[src/rtl/alu_pkg.sv]
// Shared ALU definitions: shift opcodes, shift-unit state encoding and opcode legality.
package alu_pkg;

  localparam logic [2:0] FUN_LSR = 3'b000;
  localparam logic [2:0] FUN_LSL = 3'b001;
  localparam logic [2:0] FUN_ASR = 3'b010;
  localparam logic [2:0] FUN_ROR = 3'b011;
  localparam logic [2:0] FUN_ROL = 3'b100;

  typedef enum logic [1:0] {
    ST_IDLE  = 2'b00,
    ST_SHIFT = 2'b01,
    ST_DONE  = 2'b10
  } state_e;

  function automatic logic fun_is_legal(input logic [2:0] fun);
    return (fun <= FUN_ROL);
  endfunction

endpackage

[src/rtl/alu_shift_step.sv]
// Combinational step: applies n (0..STEP) single-bit shifts/rotates to work and tracks the carry.
module alu_shift_step
  import alu_pkg::*;
#(
  parameter int W    = 16,
  parameter int STEP = 1,
  parameter int NW   = 5
) (
  input  logic [2:0]    mode,
  input  logic [W-1:0]  work_in,
  input  logic          carry_in,
  input  logic [NW-1:0] n,
  output logic [W-1:0]  work_out,
  output logic          carry_out
);

  // Unrolled chain of single-bit moves; positions beyond n pass through untouched.
  always_comb begin
    work_out  = work_in;
    carry_out = carry_in;
    for (int i = 0; i < STEP; i++) begin
      if (i < int'(n)) begin
        case (mode)
          FUN_LSR: begin
            carry_out = work_out[0];
            work_out  = {1'b0, work_out[W-1:1]};
          end
          FUN_LSL: begin
            carry_out = work_out[W-1];
            work_out  = {work_out[W-2:0], 1'b0};
          end
          FUN_ASR: begin
            carry_out = work_out[0];
            work_out  = {work_out[W-1], work_out[W-1:1]};
          end
          FUN_ROR: begin
            carry_out = work_out[0];
            work_out  = {work_out[0], work_out[W-1:1]};
          end
          FUN_ROL: begin
            carry_out = work_out[W-1];
            work_out  = {work_out[W-2:0], work_out[W-1]};
          end
          default: begin
            carry_out = carry_out;
            work_out  = work_out;
          end
        endcase
      end else begin
        carry_out = carry_out;
        work_out  = work_out;
      end
    end
  end

endmodule

[src/rtl/alu_iter_shift_unit.sv]
// Multi-cycle shift/rotate unit: IDLE/SHIFT/DONE control, remain down-counter,
// working registers and fully registered result/status outputs.
module alu_iter_shift_unit
  import alu_pkg::*;
#(
  parameter int Op_Width = 16,
  parameter int STEP     = 1
) (
  input  logic                        CLK,
  input  logic                        RST,
  input  logic [Op_Width-1:0]         A,
  input  logic [Op_Width-1:0]         B,
  input  logic                        Src_Sel,
  input  logic [2:0]                  ALU_FUN,
  input  logic [$clog2(Op_Width)-1:0] Shift_Amt,
  input  logic                        Shift_En,
  output logic                        Shift_Busy,
  output logic [Op_Width-1:0]         Shift_Out,
  output logic                        Shift_Carry,
  output logic                        Shift_Zero,
  output logic                        Shift_Flag,
  output logic                        Shift_Err
);

  localparam int SH_W = $clog2(Op_Width);
  localparam logic [SH_W:0] STEP_N = (SH_W + 1)'(STEP);

  state_e              state_q, state_d;
  logic [2:0]          mode_q, mode_d;
  logic [Op_Width-1:0] work_q, work_d;
  logic [SH_W-1:0]     remain_q, remain_d;
  logic                carry_w_q, carry_w_d;
  logic [Op_Width-1:0] out_q, out_d;
  logic                carry_q, carry_d;
  logic                zero_q, zero_d;
  logic                flag_q, flag_d;
  logic                err_q, err_d;
  logic                busy_q, busy_d;

  logic [SH_W:0]       step_n;
  logic [Op_Width-1:0] step_work;
  logic                step_carry;

  alu_shift_step #(
    .W    (Op_Width),
    .STEP (STEP),
    .NW   (SH_W + 1)
  ) u_step (
    .mode      (mode_q),
    .work_in   (work_q),
    .carry_in  (carry_w_q),
    .n         (step_n),
    .work_out  (step_work),
    .carry_out (step_carry)
  );

  // Next-state, datapath and output-register inputs.
  always_comb begin
    state_d   = state_q;
    mode_d    = mode_q;
    work_d    = work_q;
    remain_d  = remain_q;
    carry_w_d = carry_w_q;
    out_d     = out_q;
    carry_d   = carry_q;
    zero_d    = zero_q;
    flag_d    = 1'b0;
    err_d     = 1'b0;
    // Widened compare so STEP == Op_Width still fits.
    step_n    = ({1'b0, remain_q} > STEP_N) ? STEP_N : {1'b0, remain_q};

    case (state_q)
      ST_IDLE: begin
        if (Shift_En) begin
          if (fun_is_legal(ALU_FUN)) begin
            mode_d    = ALU_FUN;
            work_d    = Src_Sel ? B : A;
            remain_d  = Shift_Amt;
            carry_w_d = 1'b0;
            state_d   = (Shift_Amt != {SH_W{1'b0}}) ? ST_SHIFT : ST_DONE;
          end else begin
            err_d = 1'b1;
          end
        end else begin
          state_d = ST_IDLE;
        end
      end
      ST_SHIFT: begin
        work_d    = step_work;
        carry_w_d = step_carry;
        remain_d  = remain_q - step_n[SH_W-1:0];
        state_d   = (remain_d == {SH_W{1'b0}}) ? ST_DONE : ST_SHIFT;
      end
      ST_DONE: begin
        out_d   = work_q;
        carry_d = carry_w_q;
        zero_d  = (work_q == {Op_Width{1'b0}});
        flag_d  = 1'b1;
        state_d = ST_IDLE;
      end
      default: begin
        state_d = ST_IDLE;
      end
    endcase

    busy_d = (state_d != ST_IDLE);
  end

  // State, working and output registers.
  always_ff @(posedge CLK or negedge RST) begin
    if (!RST) begin
      state_q   <= ST_IDLE;
      mode_q    <= 3'b000;
      work_q    <= {Op_Width{1'b0}};
      remain_q  <= {SH_W{1'b0}};
      carry_w_q <= 1'b0;
      out_q     <= {Op_Width{1'b0}};
      carry_q   <= 1'b0;
      zero_q    <= 1'b0;
      flag_q    <= 1'b0;
      err_q     <= 1'b0;
      busy_q    <= 1'b0;
    end else begin
      state_q   <= state_d;
      mode_q    <= mode_d;
      work_q    <= work_d;
      remain_q  <= remain_d;
      carry_w_q <= carry_w_d;
      out_q     <= out_d;
      carry_q   <= carry_d;
      zero_q    <= zero_d;
      flag_q    <= flag_d;
      err_q     <= err_d;
      busy_q    <= busy_d;
    end
  end

  assign Shift_Busy  = busy_q;
  assign Shift_Out   = out_q;
  assign Shift_Carry = carry_q;
  assign Shift_Zero  = zero_q;
  assign Shift_Flag  = flag_q;
  assign Shift_Err   = err_q;

endmodule
[config.mk]
export PLATFORM = ihp-sg13g2
export DESIGN_NAME = alu_iter_shift_unit
export DESIGN_NICKNAME = d
export VERILOG_FILES = /design/src/rtl/alu_pkg.sv /design/src/rtl/alu_shift_step.sv /design/src/rtl/alu_iter_shift_unit.sv
export SDC_FILE = /design/constraint.sdc
export NUM_CORES = 1
export LEC_CHECK = 0
export BUFFER_PORTS_ARGS = -buffer_cell sg13g2_buf_4
export CORE_UTILIZATION = 55
export CTS_CLUSTER_SIZE = 5
export DETAILED_ROUTE_END_ITERATION = 8
export GPL_TIMING_DRIVEN = 0
export PLACE_DENSITY = 0.82
export SYNTH_ARGS = -nofsm -noshare
export SYNTH_HDL_FRONTEND = slang
export SYNTH_SLANG_ARGS = --single-unit
[constraint.sdc]
create_clock -name CLK -period 2.8 [get_ports CLK]
set_input_delay 0.14 -clock CLK [delete_from_list [all_inputs] [get_ports CLK]]
set_output_delay 0.14 -clock CLK [all_outputs]
set_load 0.05 [all_outputs]
Word level (Yosys, flattened, before mapping). Index checks and enable logic that the tools add are counted.

Output and inout bits: 21. Bits in writable memories: 0. Word-level logic and storage cells: 67. Latch bits: 0. Input bits: 43. Bits in read-only memories: 0. Memories: 0. Flip-flop bits (word level): 47.

Muxes and demuxes: 24. $mul: 0. $lt $le $gt $ge: 3. Bitwise logic cells: 0. Divide/modulo/power cells: 0. Reduce and logical (&&, ||, !) cells: 14. Equality and inequality tests: 13. $add $sub $neg: 1. Shift operators: 0.

Operator list (number): $pmux 16 s5 (1); $mux 16 (4); $pmux 16 s2 (1); $logic_not 16->1 (1); $mux 4 (3); $reduce_and 5->1 (2); $mux 2 (4); $pmux 4 s2 (1); $mux 1 (7); $eq 3x2->1 const B (2); $ne 2x2->1 const B (3); $ne 6x1->1 const B (1); $reduce_and 3->1 (2); $reduce_and 6->1 (1); $ne 5x1->1 const B (1); $gt 4x1->1 const B (1); $logic_not 4->1 (1); $lt 1x4->1 const A (1); $pmux 1 s2 (2); $pmux 2 s2 (1); $reduce_bool 2->1 (2); $reduce_bool 4->1 (1); $sub 4x4->4 (1); $eq 3x1->1 const B (1); 10 further kinds (10).

Depth between registers and ports, before layout. Gate-level depths: netlist (run 1).

Depth after elaboration: 7. Depth in mapped cells: 8. Mapped depth without buffers: 5.

Hierarchy. Synthesis (run 1) repeated with hierarchy kept, for this count alone.

Cells, all modules: 322. Area total of the unflattened synthesis: 5270.7 um^2.

Modules (own cells, without submodules): alu_iter_shift_unit (seq. area each 2302.5 um^2, area each 4129.5 um^2, instances 1, cells an instance 213); alu_shift_step (seq. area each 0.0 um^2, area each 1141.2 um^2, instances 1, cells an instance 109).

Worst setup path before layout (run 1). No wires, ideal clock.

Kind: reg2reg. Start point: reg state_q[0]. End point: reg work_q[1]. Clock period less this slack: 1024 ps. Arrival time: 906 ps. Buffers on the path: 3. Required time: 2682 ps. Cell stages (with the launch flop): 8. Library setup time: 118 ps. Path slack: 1776 ps. Path through: dfrbpq_1 > inv_1 > a221oi_1 > buf_2 > nand3_1 > buf_4 > buf_16 > mux2_1.

Longest elaborated chain between the ends: 3. Elaborated cells between the ends (all ways): 9. Classes of those cells: eq/ne (5); mux (1); reduce/logical (3).

Ends and longest elaborated chain: start: declaration (RTL line alu_iter_shift_unit.sv:28) `state_e state_q, state_d;`; start signal: assignment (RTL line alu_iter_shift_unit.sv:124) `state_q <= state_d;`; $eq 2x1->1 or $logic_not 2->1 (tied branches) (RTL line alu_iter_shift_unit.sv:72) `case (state_q)`; $ne 6x1->1 (no line) (tied with other cells); $reduce_and 5->1 (no line); end signal: assignment (RTL line alu_iter_shift_unit.sv:114) `work_q <= {Op_Width{1'b0}};`; end signal: assignment (RTL line alu_iter_shift_unit.sv:126) `work_q <= work_d;`; end: declaration (RTL line alu_iter_shift_unit.sv:30) `logic [Op_Width-1:0] work_q, work_d;`.

Several ways; a longest one is shown, not always the timed one. A chain may end at the register's enable or synchronous reset.

Worst setup path in the final report (run 1).
Start point: reg mode_q[0]. End point: reg work_q[4].

Longest elaborated chain between the ends: 4. Elaborated cells between the ends (all ways): 10. Classes of those cells: eq/ne (5); mux (3); reduce/logical (2).

Ends and longest elaborated chain: start: declaration (RTL line alu_iter_shift_unit.sv:29) `logic [2:0] mode_q, mode_d;`; start signal: assignment (RTL line alu_iter_shift_unit.sv:125) `mode_q <= mode_d;`; $eq 3x3->1 (tied with other cells) (RTL line alu_shift_step.sv:23) `case (mode)`; $pmux 16 s5 (RTL line alu_shift_step.sv:23); $mux 16 (RTL line alu_shift_step.sv:22) `if (i < int'(n)) begin`; $pmux 16 s2 (RTL line alu_iter_shift_unit.sv:72).

Several ways; a longest one is shown, not always the timed one. The select of a mux whose other input is x is not followed.

==> key figures, run 1 <==
Critical path
  – CP max stage cell: buf_1
  – Worst-path cell chain: buf_4, buf_1, o21ai_1, or2_1, nand3_1, buf_4, buf_1, buf_16, buf_1, mux2_1
  – Register-to-register setup slack: 1.08 ns
  – Crit end category: register
  – Crit path from: mode_q[0]
  – Crit Path Class: register to register
  – Worst EP required: 2.91 ns
  – Worst Setup Start Kind: register
  – R2r startpoint: mode_q[0]
  – Crit-path max cell delay: 0.25 ns
  – Crit path DAT: 1.83 ns
  – Setup crit end: work_q[4]
  – Reg2reg path depth: 10
  – Worst-path maximum fanout: 8
  – FF-to-FF End: work_q[4]
  – Most frequent CP cell: buf_1

Synth
  – Seq/Total Area, Yosys: 50.6%
  – Synthesized net count: 295
  – FF+latch count, synth: 47
  – Synth warn: 1
  – Synth Cell Area: 0.00455 mm2
  – Synthesized area per cell: 18.1 um2
  – Count of cell types in the netlist: 25
  – Synth Instances: 252

CTS
  – # hold bufs at CTS: 0
  – CTS buffer count: 9
  – Clock buffer depth: 2
  – H-tree depth: 3
  – Clock-pin slew on the worst setup and hold paths: 0.04 ns
  – TritonCTS clock tree: done
  – Worst skew pair latency: 0.23 ns
  – Clock sinks: 47
  – Post-CTS Resized: 0
  – Root buf cell: buf_4
  – Postcts setup bufs: 0

Routing
  – Post-route ant nets: 0
  – Via count: 2239
  – Drt drc: 0
  – Highest metal used: Metal4
  – Metal3 WL post-DR: 3680 um
  – Drt via density: 6.43
  – Metal4 wire length: 666 um
  – First-pass iteration count of the detailed router: 4
  – DRT Wirelength: 9630 um
  – Wl on Metal2: 5290 um
  – WL/cell: 27.7 um
  – Iter 0 DRT Violations: 145

Power
  – Sw Ratio: 32.1%
  – Comb power frac: 43.5%
  – Internal cell power: 2.15 mW
  – VDD IR-drop max: 4.58 mV
  – Sw Pwr: 1.02 mW
  – Seq pwr share: 48.3%
  – Pleak: 176 nW
  – Pwr/cell area: 549 mW/mm2
  – Clk network pwr share: 8.2%

STA
  – Worst slew pin tran: 0.291 ns
  – FMAX: 0.582 GHz
  – Final setup viols: 0
  – Tcrit/Tclk final: 61.4%
  – Final Max Tran Viols: 0
  – Setup_tns: 0 ns
  – Max-fanout violation count: 0
  – Worst Skew: 0.00830 ns
  – Tmin final: 1.72 ns
  – Fin. Hold Viols: 0
  – Slew HR: 88.4%
  – RSZ-0062 raised after global routing: false

Die
  – Die span in x: 126 um
  – Initial core utilization: 58.0%
  – Row Count: 23
  – Die height: 126 um
  – Ports: 64
  – Tap Cells: 0
  – Die ar.: 0.0159 mm2
  – Core area: 0.00785 mm2

Min path
  – HP Class: primary input to register
  – Min-delay src: ALU_FUN[1]

Final layout
  – Share of cells above drive strength 1: 25.0%
  – Inserted Diodes: 0
  – Most common cell after layout, fill and taps aside: buf_4
  – Final #Nets: 392
  – Fin cells: 348
  – Layout area overhead: 26.8%
  – Commonest non-fill, non-tap cells in the layout: buf_4, dfrbpq_1, buf_1
  – Fillers: 346

GRT
  – First-pass GRT wire length: 15300 um
  – Pin count of the biggest net entering global routing: 9
  – Vias in the first global route: 2312
  – GRT Total Usage: 8.76%
  – Initial antenna violation count: 0
  – Total grt overflow: 0

Placement
  – Placed cells: 338
  – Placer Congestion: 0.508
  – I/O Buffers: 63
  – HPWL after detailed placement: 7890 um

Flow run
  – Max-Cap Viols: 0

Run status
  – Status: finished clean
-- cell families (layout without fill, tap and decap cells) --
logic type                Yosys count  count (layout)  share of synthesized area, %
AOI/OAI and AO/OA                  53              53                          12.8
and+or+nand+nor                    90              90                          17.1
muxes                              35              35                          14.3
xor gates and xnor gates            1               1                         0.319
DFF                                47              47                          50.6
buffers and inverters              26             122                          4.98
-- per-stage QoR --
stage | cell area (um2) | hold WS [ns] | worst slack [ns] | utilization [%] | total power [mW]
finish | 5770 | 0.0736 | 1.08 | 73.5 | 3.17
detailed placement | 5630 | 0.285 | 1.11 | 71.8 | 2.92
floorplan | 4550 | 0.236 | 1.78 | - | 2.46
global placement | 5460 | 0.279 | 1.65 | 69.7 | 2.82
CTS | 5770 | 0.0664 | 1.09 | 73.5 | 3.17
global route | 5770 | 0.0626 | 0.950 | 73.5 | 3.34
-- registers in the layout, summed over array words and instances (netlist names) --
name,count
Shift_Out,16
Shift_Carry,1
Shift_Err,1
carry_w_q,1
state_q,2
Shift_Flag,1
work_q,16
Shift_Busy,1
Shift_Zero,1
mode_q,3
remain_q,4
-- critical path: cells and delay by family (launching register included) --
| kind | cells | cell delay (ns) |
|---|---|---|
| buffers and inverters | 6 | 0.94 |
| and+or+nand+nor | 2 | 0.16 |
| DFF | 1 | 0.18 |
| AOI/OAI and AO/OA | 1 | 0.11 |
| muxes | 1 | 0.21 |
-- worst min-delay path by stage --
stage	endpoint	slack, ns	depth (start not counted)
floorplan	Shift_Busy	0.24	0
global placement	Shift_Zero	0.28	2
detailed placement	carry_w_q	0.29	2
CTS	mode_q[1]	0.07	3
global route	mode_q[1]	0.06	3
finish	mode_q[1]	0.07	3
-- per-layer routing --
layer	vias to the layer above	global-route usage (%)
Metal5	-	0
Metal4	0	0.721
Metal3	90	11.6
Metal2	1024	24.4
Metal1	1125	-
-- cell type report --
cell class                      instances  area [um2]  area share [%]
Clock inverter                          1        5.44          0.0944
Buffer                                 15         167            2.89
Inverter                               11        59.9            1.04
Sequential cell                        47        2300            39.9
Clock buffer                            9         131            2.26
Timing Repair Buffer                   86        1080            18.7
Multi-Input combinational cell        179        2020            35.0
-- cells in the mapped netlist (all sizes together) --
library cell  number  area (um2)
o21ai             16         145
a221oi            17         247
mux2              35         650
nand2             16         116
nand3b             1        12.7
inv               11        59.9
nand3              5        45.4
a21oi             16         145
a22oi              4        43.4
dfrbpq            47        2300
nor4               6        65.3
buf               15         167
nor3               6        54.4
nor2              17         127
or2                2        18.1
and2               2        18.1
nand2b             3        27.2
nor2b             31         281
nand4              1        10.9
xnor2              1        14.5
-- power groups by stage --
stage               logic (mW)  registers, mW  clock network [mW]
floorplan                0.762           1.70                   0
global placement          1.28           1.54                   0
detailed placement        1.37           1.55                   0
CTS                       1.37           1.54               0.263
global route              1.48           1.56               0.288
finish                    1.38           1.53               0.259
(Power assumes the default switching activity.)
==> inputs of run 2 (changes only) <==
- CORE_UTILIZATION: 55 -> 54
- PLACE_DENSITY: 0.82 -> 0.81
- clock period: 2.8 -> 1.72 ns (I/O delays scaled with it)
==> run 2 against run 1 <==
Cell count unchanged. Sequential share of layout area about the same. Power up 63%. Sequential cell count unchanged. Maximum frequency up 8.6%. Non-clock buffer count unchanged. Core utilization down 0.75 points. Critical endpoint is now work_q[2]. Largest power group unchanged. Highest routed layer is now Metal5.
==> key figures, run 2 (synthesis results as in run 1) <==
Critical path
  – Worst Setup Start Kind: register
  – Bufs and invs on worst path: 6
  – Worst EP required: 1.83 ns
  – Crit-path max cell delay: 0.21 ns
  – Crit end category: register
  – Crit path DAT: 1.69 ns
  – Worst-path cell chain: buf_4, buf_1, o21ai_1, or2_1, nand3_1, buf_4, buf_2, buf_16, buf_1, mux2_1
  – R2r startpoint: mode_q[0]
  – Delay-heaviest family, CP: buffers and inverters
  – Worst-path maximum fanout: 8
  – Crit path from: mode_q[0]
  – Crit Path Class: register to register
  – CP max stage cell: mux2_1

STA
  – Final Max Tran Viols: 0
  – Worst Skew: 0.00775 ns
  – Tcrit/Tclk final: 92.0%
  – Fin. Hold Viols: 0
  – Setup_tns: 0 ns
  – Worst Slack Setup Final: 0.137 ns
  – Max-fanout violation count: 0
  – FMAX: 0.632 GHz
  – Slew HR: 89.6%
  – Tmin final: 1.58 ns
  – Worst slew pin tran: 0.261 ns
  – Final setup viols: 0
  – RSZ-0062 raised after global routing: false

CTS
  – Clock sinks: 47
  – Clock-pin slew on the worst setup and hold paths: 0.05 ns
  – TritonCTS clock tree: done
  – Root buf cell: buf_4
  – H-tree depth: 3
  – Clock buffer depth: 2
  – # hold bufs at CTS: 0
  – CTS buffer count: 9
  – Worst skew pair latency: 0.22 ns

Routing
  – Metal4 wire length: 894 um
  – First-pass iteration count of the detailed router: 4
  – Drt via density: 6.42
  – Metal3 WL post-DR: 4010 um
  – DRT Wirelength: 9750 um
  – Iter 0 DRT Violations: 169
  – Drt drc: 0
  – Via count: 2235
  – Post-route ant nets: 0
  – Wl on Metal2: 4830 um
  – WL/cell: 28.0 um

Final layout
  – Final #Nets: 392
  – Fin cells: 348
  – Commonest non-fill, non-tap cells in the layout: buf_4, dfrbpq_1, nor2b_1, buf_1, mux2_1
  – Most common cell after layout, fill and taps aside: buf_4
  – Design Area, Final: 0.00577 mm2
  – Fillers: 356
  – Post-Route Utilization: 72.8%
  – Layout area overhead: 26.8%
  – Inserted Diodes: 0
  – Footprint of the multi-input gates: 0.00202 mm2
  – Share of cells above drive strength 1: 25.3%
  – Seq. cell area: 0.00230 mm2

Placement
  – Placed Area: 0.00563 mm2
  – HPWL after detailed placement: 7950 um
  – I/O Buffers: 63
  – Pre-CTS WS: 0.0419 ns
  – Placed cells: 338
  – Placer Congestion: 0.516

GRT
  – First-pass GRT wire length: 15400 um
  – Total grt overflow: 0
  – GRT Total Usage: 8.73%
  – Vias in the first global route: 2351
  – Pin count of the biggest net entering global routing: 9
  – Initial antenna violation count: 0

Die
  – Die height: 127 um
  – Ports: 64
  – Die ar.: 0.0161 mm2
  – Die span in x: 127 um
  – Initial core utilization: 57.4%
  – Core area: 0.00793 mm2
  – Tap Cells: 0
  – Row Count: 23

Power
  – VDD IR-drop max: 4.86 mV
  – Pwr/cell area: 894 mW/mm2
  – Pleak: 180 nW

Min path
  – HP Class: primary input to register
  – Min-delay src: ALU_FUN[1]

Flow run
  – Max-Cap Viols: 0

Run status
  – Status: finished clean
-- run 2: what timing repair did --
action,CTS,global route
resized for setup,0,1
setup endpoints to repair,0,7
setup buffers,0,0
-- run 2: final cells by class --
class | instances | share of cell area, %
inverter | 11 | 1.04
sequential | 47 | 39.9
clock inverter | 1 | 0.0943
clock buffer | 9 | 2.26
buffer | 15 | 2.89
timing repair buffer | 86 | 18.8
multi-input combinational | 179 | 35.0
-- run 2: metrics by stage --
step / total power [mW] / hold WS, ns
after global routing: 5.44 / 0.00826
after floorplan: 4.01 / 0.182
after CTS: 5.17 / 0.0176
after detailed placement: 4.75 / 0.258
final: 5.16 / 0.0263
after global placement: 4.60 / 0.255
-- run 2: per-layer routing --
layer   up-vias  global-route usage (%)  part of all wire (%)
Metal4        4                    1.19                   9.2
Metal2      988                    22.6                    50
Metal3      113                    12.5                    41
Metal1     1130                       -                     -
Metal5        -                       0                  0.16
-- run 2: worst paths after layout --
| kind | end | slack, ns | cells after the start |
|---|---|---|---|
| setup / recovery | work_q[2] | 0.14 | 10 |
| hold / removal | mode_q[1] | 0.03 | 3 |
| setup reg to reg | work_q[2] | 0.14 | 10 |
| hold reg to reg | Shift_Out[14] | 0.30 | 2 |
| max in group asynchronous | Shift_Out[14] | 1.13 | 3 |
| min in group asynchronous | work_q[13] | 0.23 | 2 |
-- run 2: power by group --
part	total (mW)	switching, mW	internal, mW
clock network	0.416	0.222	0.194
registers	2.49	0.280	2.21
logic	2.25	1.16	1.10
-- run 2: tightest hold or removal path: stages --
cell and delay (ns):
buf_4 0.06, nand2_1 0.03, o21ai_1 0.04
